**config.mk**
```make
export PLATFORM = ihp-sg13g2
export DESIGN_NAME = csa_accum_sequencer
export DESIGN_NICKNAME = d
export VERILOG_FILES = /design/src/rtl/csa_accum_sequencer.sv
export SDC_FILE = /design/constraint.sdc
export NUM_CORES = 1
export LEC_CHECK = 0
export ABC_AREA = 1
export BUFFER_PORTS_ARGS = -buffer_cell sg13g2_buf_2
export CORE_UTILIZATION = 49
export DETAILED_ROUTE_END_ITERATION = 10
export GPL_TIMING_DRIVEN = 0
export PLACE_DENSITY_LB_ADDON = 0.15
export SLEW_MARGIN = 0
export SYNTH_ARGS = -nofsm -noshare
export SYNTH_HDL_FRONTEND = slang
export SYNTH_SLANG_ARGS = --single-unit
```
**constraint.sdc**
```tcl
create_clock -name clk -period 2.11 [get_ports clk]
set_clock_uncertainty 0.1 [all_clocks]
set_input_delay 0.1055 -clock clk [delete_from_list [all_inputs] [get_ports clk]]
set_output_delay 0.1055 -clock clk [all_outputs]
set_load 0.03 [all_outputs]
```
**src/rtl/csa_accum_sequencer.sv**
```systemverilog
// csa_accum_sequencer: accumulates a counted stream of operands in carry-save form and resolves them to one result
module csa_fa (
  input  logic a,
  input  logic b,
  input  logic c,
  output logic s,
  output logic co
);
  assign s  = a ^ b ^ c;
  assign co = (a & b) | (a & c) | (b & c);
endmodule

module csa_accum_sequencer #(
  parameter int WIDTH = 32,
  parameter int CNT_W = 8
) (
  input  logic             clk,
  input  logic             rst_n,
  input  logic             start,
  input  logic [CNT_W-1:0] count,
  input  logic             in_valid,
  input  logic [WIDTH-1:0] in_data,
  output logic             in_ready,
  output logic             out_valid,
  output logic [WIDTH-1:0] out_data,
  input  logic             out_ready,
  output logic             busy
);
  typedef enum logic [1:0] {IDLE, ACCUM, RESOLVE, DONE} state_t;
  state_t           state_q, state_d;
  logic [WIDTH-1:0] sum_q, sum_d, car_q, car_d, out_q, out_d, car_sh, psum, sco;
  logic [CNT_W-1:0] rem_q, rem_d;
  logic             take;
  assign car_sh    = {car_q[WIDTH-2:0], 1'b0};
  assign in_ready  = state_q == ACCUM;
  assign out_valid = state_q == DONE;
  assign busy      = state_q != IDLE;
  assign out_data  = out_q;
  assign take      = in_valid && in_ready;
  genvar i;
  generate
    for (i = 0; i < WIDTH; i++) begin : g_csa
      csa_fa u_fa (.a(sum_q[i]), .b(car_sh[i]), .c(in_data[i]), .s(psum[i]), .co(sco[i]));
    end
  endgenerate
  // next state: job load, carry-save accumulation, single-cycle resolve, result handoff
  always_comb begin
    state_d = state_q;
    sum_d   = sum_q;
    car_d   = car_q;
    rem_d   = rem_q;
    out_d   = out_q;
    if (state_q == IDLE && start) begin
      sum_d   = '0;
      car_d   = '0;
      rem_d   = count;
      state_d = count != '0 ? ACCUM : RESOLVE;
    end
    if (take) begin
      sum_d   = psum;
      car_d   = sco;
      rem_d   = rem_q - CNT_W'(1);
      state_d = rem_q == CNT_W'(1) ? RESOLVE : ACCUM;
    end
    if (state_q == RESOLVE) begin
      out_d   = sum_q + car_sh;
      state_d = DONE;
    end
    if (out_valid && out_ready) state_d = IDLE;
  end
  // state and datapath registers, cleared asynchronously on reset
  always_ff @(posedge clk or negedge rst_n) begin
    if (!rst_n) begin
      state_q <= IDLE;
      sum_q   <= '0;
      car_q   <= '0;
      rem_q   <= '0;
      out_q   <= '0;
    end else begin
      state_q <= state_d;
      sum_q   <= sum_d;
      car_q   <= car_d;
      rem_q   <= rem_d;
      out_q   <= out_d;
    end
  end
endmodule

```
# Yosys cells after proc, flatten, opt, wreduce, memory -nomap -nowiden
# Cells that the tools add are included.
# word_totals
regBits,105
input_bits,45
out_inout_bits,35
word_cells,244
# classes
n_addsub,2
eq_ne,4
muxes,11
bitwise,214
n_reduce_logical,8
# op_table
op,count
AND 1 bit,91
two-way mux 32 bit,2
XOR 1 bit,63
OR 1 bit,60
adder 32 bit,1
two-way mux 31 bit,1
two-way mux 8 bit,2
two-way mux 2 bit,6
== test 8 x 1 -> 1 bit (second input constant),1
nonzero test 8 bit,1
subtractor 8 x 1 -> 8 bit (second input constant),1
== test 2 bit (second input constant),2
nonzero test 2 bit,2
nonzero test 4 bit,1
logical AND 1 bit,3
== test 2 x 1 -> 1 bit (second input constant),1
logical NOT 2 bit,1

# Logic depth before layout (Yosys ltp)
# Gate-level depths: netlist of the first run.
# logic_depth
word_depth,6
ltp_mapped,35
depth_no_buf,35

# Hierarchy
# A second synthesis of the first run with hierarchy kept.
# unflattened
hier_cells,924
area_unflattened_um2,12072.9
# by_module_without_submodules
module,n_inst,cells_each,area_per_inst_um2,seq_area_each_um2
csa_accum_sequencer,1,700,10040.7,5143.8
csa_fa,32,7,63.5,0.0

# Worst setup path after synthesis of the first run
# No wires, ideal clock.
# synth_timing
path_type,register -> register
start,reg sum_q[1]
end,reg out_q[30] (netlist: out_data[30])
setup_time_ps,119
arrival_time_ps,1930
setup_slack_ps,-40
path_stages_with_launch,34
path_buffers,0
synth_period_minus_slack_ps,2150
path_cell_list,dfrbpq_1 -> nand2_2 -> o21ai_1 -> nand2_2 -> nand3_1 -> nand3_1 -> nand2_2 -> nand2_2 -> nand2_2 -> nand2_2 -> nand2_2 -> nand2b_2 -> nand2b_2 -> nand3_1 -> nand2_2 -> nand2_2 -> nand2_2 -> nand2_2 -> nand2_2 -> nand2_2 -> nand2_2 -> nand2_2 -> nand2_2 -> nand2_2 -> nand2_2 -> nand2_2 -> nand2_2 -> nand2_2 -> nand2_2 -> nand4_1 -> nand2_1 -> nand2_1 -> nand3_1 -> nand2_1
# synth_between
elab_chain_len,1
# synth_lines
element,line_no,text
"start, declared",31,"logic [WIDTH-1:0] sum_q, sum_d, car_q, car_d, out_q, out_d, car_sh, psum, sco;"
"start signal, assigned",81,sum_q <= sum_d;
adder 32 bit,66,out_d = sum_q + car_sh;
"end signal, assigned",84,out_q <= out_d;
"end, declared",31,
# No other way between the ends.
# A chain may end at the register's enable or synchronous reset.

# Final worst setup path of the first run
# layout_timing
start,reg car_q[0]
end,reg out_q[31] (netlist: out_data[31])
# layout_between
elab_chain_len,1
# layout_lines
element,line_no,text
"start, declared",31,
"start signal, assigned",82,car_q <= car_d;
adder 32 bit,66,
# No other way between the ends.

==> results of run 1 <==
routing by layer:
layer	vias to the layer above	wire [µm]	global-route usage
Metal3	261	10810	0.1572
Metal5	-	0	0
Metal4	0	1974	0.01778
Metal2	2895	13720	0.2924
Metal1	3197	-	-
worst paths after layout:
path	end	slack [ns]	depth (start not counted)	startpoint
min in group asynchronous	out_data[22]	0.24	3	rst_n
setup / recovery	out_data[31]	-0.53	36	car_q[0]
hold / removal	rem_q[5]	0.02	4	count[5]
setup reg to reg	out_data[31]	-0.53	36	car_q[0]
hold reg to reg	sum_q[20]	0.20	2	sum_q[20]
max in group asynchronous	sum_q[18]	1.12	5	rst_n
Yosys cell counts:
| library cell | instances | area, µm² |
|---|---|---|
| a21o_1 | 16 | 203.2 |
| a21oi_1 | 66 | 598.8 |
| a221oi_1 | 1 | 14.52 |
| a22oi_1 | 3 | 32.55 |
| buf_1 | 21 | 152.4 |
| buf_8 | 2 | 47.17 |
| dfrbpq_1 | 105 | 5144 |
| inv_1 | 99 | 538.9 |
| inv_2 | 6 | 43.55 |
| inv_4 | 19 | 206.8 |
| inv_8 | 1 | 18.14 |
| nand2_1 | 102 | 740.3 |
| nand2_2 | 50 | 544.3 |
| nand2b_1 | 2 | 18.14 |
| nand2b_2 | 2 | 29.03 |
| nand3_1 | 27 | 244.9 |
| nand3b_1 | 2 | 25.40 |
| nand4_1 | 3 | 32.66 |
| nor2_1 | 120 | 870.9 |
| nor2_2 | 5 | 54.43 |
| nor2b_1 | 3 | 27.22 |
| nor2b_2 | 1 | 12.70 |
| nor3_1 | 15 | 136.1 |
| nor4_1 | 2 | 21.77 |
| o21ai_1 | 68 | 616.9 |
| xnor2_1 | 50 | 725.8 |
| xor2_1 | 4 | 58.06 |
worst max-delay path, delay by kind of cell, from the launching register on:
kind | cells | cell delay [ns]
simple gates | 33 | 1.90
buf+inv | 2 | 0.18
flops | 1 | 0.20
compound gates | 1 | 0.16
registers in the layout (all words and copies together) (netlist names):
register,cells
rem_q,8
state_q,2
out_data,32
sum_q,32
car_q,31
power breakdown:
group	total (mW)	internal, mW	switching, mW
clock network	1.80	1.19	0.607
logic	3.65	1.39	2.27
registers	4.19	3.84	0.349
layout make-up:
type | instances | area (µm²) | share of cell area
buffer | 23 | 199.6 | 0.01361
timing repair buffer | 281 | 2611 | 0.1780
multi-input combinational | 542 | 5046 | 0.3440
clock buffer | 25 | 807.4 | 0.05505
inverter | 125 | 811.0 | 0.05529
clock inverter | 7 | 38.10 | 0.002598
sequential | 105 | 5155 | 0.3514
logic make-up after synthesis:
kind of cell | count (synthesis) | synth area share
and+or+nand+nor | 334 | 0.2472
buffers and inverters | 148 | 0.09024
AOI/OAI and AO/OA | 154 | 0.1314
xor gates and xnor gates | 54 | 0.07024
DFF | 105 | 0.4610
metrics by stage:
stage	TNS, ns	power [mW]	setup WS, ns	instance area [µm²]
4_1_cts	-3.944	9.642	-0.2788	15190
3_3_place_gp	-1.895	7.160	-0.3585	11880
6_report	-5.084	9.642	-0.5347	14670
3_5_place_dp	-2.195	7.354	-0.3983	12180
5_1_grt	-8.468	10.21	-0.7381	14670
2_1_floorplan	-0.08497	6.329	-0.03054	11160
what timing repair did:
action                                  in CTS  in global routing
endpoints found under the hold margin       69                  0
resized for setup                           12                 22
gates cloned                                 0                  0
hold buffers                                39                  0
pin swaps                                    9                  7
setup buffers                              219                 16
endpoints found under the setup margin      10                 39
==> impl_results.md, run 1 <==
* Fmax at 378.1 MHz
* Setup Viol. Count Final at 16
* Area of the core at 22150 µm²
* CTS Buf Count at 17
* Crit-path slowest cell: dfrbpq_2
* Final setup margin at -0.5347 ns
* Status: finished, violations left
* Most used cell along the critical path: nand2_2
* Yosys reg bits at 105
* Final core occ at 0.6622
* Placed Cells at 915
* Seq/Total Area, Yosys at 0.4610
* VDD IR max at 19.08 mV
* Arrival time worst endpoint at 2.73 ns
* Clk buf depth at 2
* Final Critical Period at 2.645 ns
* Max incr delay on CP at 0.20 ns
* Worst hold slack at 0.02454 ns
* Vias in the first global route at 6787
* Max-cap violations at 0
* Number of vias per cell at 5.734
* Critical Path Fanout Max at 2
* Fin crit share at 1.253
* Clock Sink Count at 105
* Initial antenna violation count at 0
* CP required at 2.19 ns
* Post-Syn Instances at 795
* Commonest non-fill, non-tap cells in the layout: 178 x buf_1, 118 x nor2_1, 104 x inv_1
* TritonCTS clock tree: done
* Hpwl dp at 17.79 mm
* Tightest Hold Check Type: input port to flip-flop
* Critical path class: flip-flop to flip-flop
* Clock root buffer: buf_8
* Gr usage total at 0.1128
* N_diodes at 0
* First-pass GRT wire length at 44.52 mm
* IO buf count at 79
* Largest net degree at the start of global routing at 17
* CP Capture Type: flip-flop
* H-tree levels at 4
* Die Span X at 185.9 µm
* Failing checks: fanout limit, setup timing
* Final #Nets at 1140
* Syn Nets at 840
* Rows at 39
* Most common cell after layout, fill and taps aside: buf_1
* Starting Density at 0.5038
* Pwr per Cell Area at 657.4 nW/µm²
* Synth unique cells at 27
* Yosys warning count at 1
* RSZ-0062 raised after global routing: yes
* Rel. slew slack at 0.8703
* Skew-Pair Late Insertion Delay at 0.30 ns
* Routed wire per std cell at 23.92 µm
* Final Wtd Congestion at 0.5267
* Die height at 185.9 µm
* I/O Pins at 80
* Area Growth Syn to Fin at 31.45%
* Syn avg cell area at 14.04 µm²
* Final Non-Filler Cells at 1108
* Final hold vios at 0
* Clock-pin slew on the worst setup and hold paths at 0.03 ns
* Layout cell share with drive strength beyond 1 at 0.1922
* Crit path launch type: flip-flop
* Post-synthesis cell area at 11160 µm²
* Worst slew pin tran at 0.3251 ns
* Max-slew violations at 0
* TritonRoute pass-1 iters at 5
* DRC viols at 0
* DRT antenna net count at 0
* Die area at 34560 µm²
* Pins over their fanout limit at 1
* Leak at 570.4 nW
* Final global-route overflow total at 0
* # Taps at 0
* FILL cells at 1116
* Drt total wl at 26.50 mm
* Routed vias at 6353
* DR iter-0 viols at 462
(Power assumes the default switching activity.)
==> run 2, diff against run 1 <==
- CORE_UTILIZATION: 49 -> 53
==> impl_results.md, run 2 (same netlist as run 1, synthesis figures left out) <==
* Area of the core at 20750 µm² (-6.3%)
* Arrival time worst endpoint at 2.56 ns (-0.17 ns)
* Seq pwr share at 0.442 (+0.007)
* Commonest non-fill, non-tap cells in the layout: 136 x buf_1, 119 x nor2_1, 105 x inv_1
* TritonCTS clock tree: done
* CTS Buf Count at 17 (unchanged)
* Leak at 504.5 nW (-12%)
* Final core occ at 0.6944 (+0.03211)
* Fmax at 402.6 MHz (+6.5%)
* Max-cap violations at 0 (unchanged)
* Tightest Hold Check Type: input port to flip-flop
* FF-to-FF path depth at 33 (-8.3%)
* Die height at 180.1 µm (-3.1%)
* Worst hold slack at 0.05985 ns (+0.03532 ns)
* Final Critical Period at 2.484 ns (-0.1607 ns)
* Pwr Total at 9.456 mW (-1.9%)
* Placed Cells at 916 (+0.11%)
* Final setup margin at -0.3740 ns (+0.1607 ns)
* Dpl ws at -0.4001 ns (-0.001715 ns)
* Drt total wl at 24.75 mm (-6.6%)
* Setup Viol. Count Final at 12 (-4)
* Pins over their fanout limit at 1 (unchanged)
* Pwr per Cell Area at 656.2 nW/µm² (-0.17%)
* Area Growth Syn to Fin at 29.14%
* Final global-route overflow total at 0 (unchanged)
* Gr usage total at 0.1064 (-0.006343)
* Final #Nets at 1101 (-3.4%)
* Routed wire per std cell at 23.15 µm (-3.2%)
* Skew-Pair Late Insertion Delay at 0.29 ns (about the same)
* # Taps at 0 (unchanged)
* WHS Endpoint: rem_q[5]
* Die area at 32440 µm² (-6.1%)
* RSZ-0062 raised after global routing: yes
* Die Span X at 180.1 µm (-3.1%)
* Combinational share of power at 0.369 (-0.010)
* DRT antenna net count at 0 (unchanged)
* Switching part of the total at 0.3298 (-0.004547)
* DR iter-0 viols at 342 (-26%)
* Final Non-Filler Cells at 1069 (-3.5%)
* Clock power frac at 0.189 (+0.003)
* Rel. slew slack at 0.8703 (about the same)
* Hold Startpoint: count[5]
* P_sw at 3.118 mW (-3.3%)
* Worst slew pin tran at 0.3251 ns (+0.00003552 ns)
* Starting Density at 0.5377 (+0.03387)
* VDD IR max at 10.22 mV (-46%)
* Status: finished, violations left
* Routed vias at 6063 (-4.6%)
* Clock Sink Count at 105 (unchanged)
* Failing checks: fanout limit, setup timing
* Clk buf depth at 2 (unchanged)
* Most used cell along the critical path: nand2_2
* Fin crit share at 1.177 (-0.07616)
* CP required at 2.19 ns (about the same)
* Crit-path slowest cell: dfrbpq_2
* Max incr delay on CP at 0.20 ns (about the same)
* Initial antenna violation count at 0 (unchanged)
* N_diodes at 0 (unchanged)
* IO buf count at 79 (unchanged)
* Layout cell share with drive strength beyond 1 at 0.1964 (+0.004207)
* I/O Pins at 80 (unchanged)
* Crit path launch type: flip-flop
* Reg2reg setup slack at -0.37 ns (+0.16 ns)
* Clock-pin slew on the worst setup and hold paths at 0.03 ns (about the same)
* Critical Path Fanout Max at 3 (+1)
* Internal power at 6.337 mW (-1.3%)
* Worst path bufs/invs at 0 (-2)
* Clock root buffer: buf_8
* Crit Reg-Reg Startpoint: sum_q[1]
* Final Wtd Congestion at 0.4918 (-6.6%)
* Cell family with most CP delay: simple AND/OR/NAND/NOR gates
* Final hold vios at 0 (unchanged)
* DRC viols at 0 (unchanged)
* Max-slew violations at 0 (unchanged)
* Largest net degree at the start of global routing at 17 (unchanged)
* First-pass GRT wire length at 40.82 mm (-8.3%)
* H-tree levels at 4 (unchanged)
* Rows at 38 (-2.6%)
* Instance count on the critical path at 33 (-8.3%)
* Critical path class: flip-flop to flip-flop
* CP Capture Type: flip-flop
* Hpwl dp at 17.43 mm (-2.0%)
* Reg2reg end: out_data[30]
* Number of vias per cell at 5.672 (-1.1%)
* Vias in the first global route at 6331 (-6.7%)
* Worst hold stages at 4 (unchanged)
* Most common cell after layout, fill and taps aside: buf_1
* TritonRoute pass-1 iters at 4 (-1)
[run 2: changes by cell type in the layout (fill, tap and decap cells not counted), moves of 2 or more]
cell      change
dfrbpq_2      -2
dfrbpq_1      +2
buf_1        -42
buf_8         +3
[run 2: worst max path at each step]
stage | startpoint | endpoint | slack [ns]
after global routing | sum_q[1] | out_data[30] | -0.58
after floorplan | car_q[0] | out_data[30] | -0.03
after CTS | sum_q[1] | out_data[30] | -0.28
after detailed placement | car_q[0] | out_data[30] | -0.40
final | sum_q[1] | out_data[30] | -0.37
after global placement | car_q[0] | out_data[30] | -0.35
[run 2: per-stage QoR]
step	area [µm²]	setup TNS [ns]
3_3_place_gp	11880	-1.821
6_report	14410	-2.675
2_1_floorplan	11160	-0.08497
3_5_place_dp	12180	-2.114
4_1_cts	14650	-3.265
5_1_grt	14410	-5.259
[run 2: final cells by class]
class,instances,area (µm²)
inverter,125,809.2
sequential,105,5151
timing repair buffer,242,2371
fill,997,6343
clock inverter,7,38.10
multi-input combinational,542,5033
clock buffer,25,807.4
buffer,23,199.6
[run 2: repair_timing]
action,in CTS,in global routing
hold buffers,39,0
gates resized for setup,6,26
pin swaps,8,10
endpoints found under the setup margin,10,28
setup buffers,162,18
endpoints found under the hold margin,69,0
[run 2: worst min-delay path, delay by kind of cell]
family / cells / cell delay [ns]
buf+inv: 1 / 0.06
simple gates: 2 / 0.16
compound gates: 1 / 0.09
[run 2: routing by layer]
layer / track usage / wire [µm] / up-vias
Metal1: - / - / 3124
Metal2: 0.2748 / 13110 / 2786
Metal3: 0.1577 / 10590 / 153
Metal4: 0.007683 / 1043 / 0
Metal5: 0 / 0 / -
[run 2: power groups by stage]
stage,Combinational (mW),Sequential [mW],Clock [mW]
floorplan,1.93,4.40,0
global placement,2.97,4.17,0
detailed placement,3.15,4.19,0
CTS,3.42,4.17,1.81
global route,3.85,4.25,1.89
finish,3.49,4.18,1.79
==> run 3, diff against run 2 <==
- REMOVE_ABC_BUFFERS: unset -> 1
==> impl_results.md, run 3 (same netlist as run 1, synthesis figures left out) <==
* Status: finished, violations left
* Failing checks: fanout limit, setup timing
* Fmax at 394.4 MHz (-2.0%)
* Gr usage total at 0.1038 (-0.002659)
* Rel. slew slack at 0.8893 (+0.01898)
* Drt total wl at 24.03 mm (-2.9%)
* Worst hold stages at 4 (unchanged)
* Pins over their fanout limit at 1 (unchanged)
* DRT antenna net count at 0 (unchanged)
* CTS Buf Count at 17 (unchanged)
* Pwr Total at 9.495 mW (+0.40%)
* Max-cap violations at 0 (unchanged)
* Crit path launch type: flip-flop
* Commonest non-fill, non-tap cells in the layout: 142 x buf_1, 116 x nor2_1, 102 x inv_1
* DRC viols at 0 (unchanged)
* Dpl ws at -1.056 ns (-0.6563 ns)
* Metal2 wire length at 12.92 mm (-1.5%)
* Pwr per Cell Area at 656.1 nW/µm² (about the same)
* Crit Reg-Reg Startpoint: sum_q[1]
* Final #Nets at 1119 (+1.6%)
* DR iter-0 viols at 294 (-14%)
* Most common cell after layout, fill and taps aside: buf_1
* Setup Viol. Count Final at 13 (+1)
* Clock root buffer: buf_8
* TritonRoute pass-1 iters at 5 (+1)
* I/O Pins at 80 (unchanged)
* Hpwl dp at 16.61 mm (-4.7%)
* Clk buf depth at 2 (unchanged)
* FF-to-FF path depth at 34 (+3.0%)
* Clock-pin slew on the worst setup and hold paths at 0.03 ns (about the same)
* RSZ-0062 raised after global routing: yes
* Leak at 498.3 nW (-1.2%)
* Reg2reg setup slack at -0.43 ns (-0.05 ns)
* Reg2reg end: out_data[30]
* Largest net degree at the start of global routing at 17 (unchanged)
* Tightest Hold Check Type: input port to flip-flop
* # Taps at 0 (unchanged)
* Hold Startpoint: count[5]
* Skew-Pair Late Insertion Delay at 0.30 ns (about the same)
* CP required at 2.18 ns (about the same)
* Crit-path slowest cell: o21ai_1
* Most used cell along the critical path: nand2_2
* Metal3 wire length at 9.932 mm (-6.2%)
* Number of vias per cell at 5.660 (-0.21%)
* First-pass GRT wire length at 39.78 mm (-2.5%)
* Arrival time worst endpoint at 2.61 ns (+0.05 ns)
* FILL cells at 995 (-0.20%)
* Area of the core at 20750 µm² (unchanged)
* Metal4 Wirelength at 1.175 mm (+13%)
* Final hold vios at 0 (unchanged)
* WHS Endpoint: rem_q[5]
* Starting Density at 0.5377 (unchanged)
* Final global-route overflow total at 0 (unchanged)
* H-tree levels at 4 (unchanged)
* Max-slew violations at 0 (unchanged)
* Final Critical Period at 2.535 ns (+0.05141 ns)
* Clock Sink Count at 105 (unchanged)
* Area Growth Syn to Fin at 29.69%
* Final Wtd Congestion at 0.4790 (-2.6%)
* Final setup TNS at -3.914 ns (-1.239 ns)
* Final setup margin at -0.4254 ns (-0.05141 ns)
* Initial antenna violation count at 0 (unchanged)
* Die Span X at 180.1 µm (unchanged)
* Rows at 38 (unchanged)
* Vias in the first global route at 6361 (+0.47%)
* Die height at 180.1 µm (unchanged)
* Fin crit share at 1.202 (+0.02436)
* Routed vias at 6107 (+0.73%)
* Worst hold slack at 0.02363 ns (-0.03622 ns)
* Reg area at 5151 µm² (unchanged)
* Die area at 32440 µm² (unchanged)
* CP Capture Type: flip-flop
* Worst slew pin tran at 0.2775 ns (-0.04758 ns)
* Critical path class: flip-flop to flip-flop
* Critical Path Fanout Max at 3 (unchanged)
* Max incr delay on CP at 0.20 ns (about the same)
* VDD IR max at 12.62 mV (+23%)
* Multi-input gate area at 5042 µm² (+0.18%)
* Routed wire per std cell at 22.27 µm (-3.8%)
* IO buf count at 79 (unchanged)
* N_diodes at 0 (unchanged)
* Layout cell share with drive strength beyond 1 at 0.2039 (+0.007447)
* TritonCTS clock tree: done
run 3: cell types whose count changed in the layout (fill, tap and decap cells not counted), sizes merged:
| cell | before | now |
|---|---|---|
| buf | 251 | 261 |
run 3: through the flow:
| stage | instances | instance area, µm² | utilization |
|---|---|---|---|
| after detailed placement | 904 | 12060 | 0.5811 |
| after global placement | 851 | 11680 | 0.5626 |
| after CTS | 1119 | 14700 | 0.7083 |
| after global routing | 1079 | 14470 | 0.6973 |
| after floorplan | 772 | 10960 | - |
| final | 1079 | 14470 | 0.6973 |
run 3: worst max-delay path by stage:
| stage | startpoint | to | slack, ns | depth (start not counted) |
|---|---|---|---|---|
| 2_1_floorplan | state_q[0] | state_q[0] | -1.54 | 8 |
| 4_1_cts | car_q[0] | out_data[30] | -0.28 | 33 |
| 3_3_place_gp | state_q[0] | state_q[0] | -3.86 | 8 |
| 6_report | sum_q[1] | out_data[30] | -0.43 | 34 |
| 3_5_place_dp | state_q[0] | rem_q[7] | -1.06 | 19 |
| 5_1_grt | car_q[1] | out_data[30] | -0.61 | 34 |
run 3: timing repair:
action | in CTS | in global routing
hold endpoints to repair | 69 | 0
endpoints found under the setup margin | 59 | 36
setup buffers | 167 | 25
resized for setup | 31 | 22
pin swaps | 9 | 8
hold buffers | 39 | 0
run 3: final cells by class:
| type | count | area share |
|---|---|---|
| clock buffer | 17 | 0.05178 |
| sequential | 105 | 0.3559 |
| inverter | 125 | 0.05654 |
| clock inverter | 7 | 0.002633 |
| multi-input combinational | 542 | 0.3484 |
| timing repair buffer | 283 | 0.1847 |
run 3: where the power goes:
group / switching [mW] / internal [mW] / total, mW
registers: 0.354 / 3.84 / 4.20
clock network: 0.593 / 1.14 / 1.74
logic: 2.17 / 1.39 / 3.56
total: 3.11 / 6.38 / 9.49
run 3: critical path, delay by kind of cell (launching register included):
kind	cells	cell delay, ns
DFF	1	0.19
buffers and inverters	1	0.11
AOI/OAI and AO/OA	1	0.20
and+or+nand+nor	32	1.82
run 3: routing by layer:
| metal | vias to the layer above | global-route usage | part of all wire |
|---|---|---|---|
| Metal1 | 3144 | - | - |
| Metal2 | 2781 | 0.2673 | 0.54 |
| Metal3 | 180 | 0.1486 | 0.41 |
| Metal4 | 2 | 0.01495 | 0.049 |
| Metal5 | - | 0 | 0.000083 |
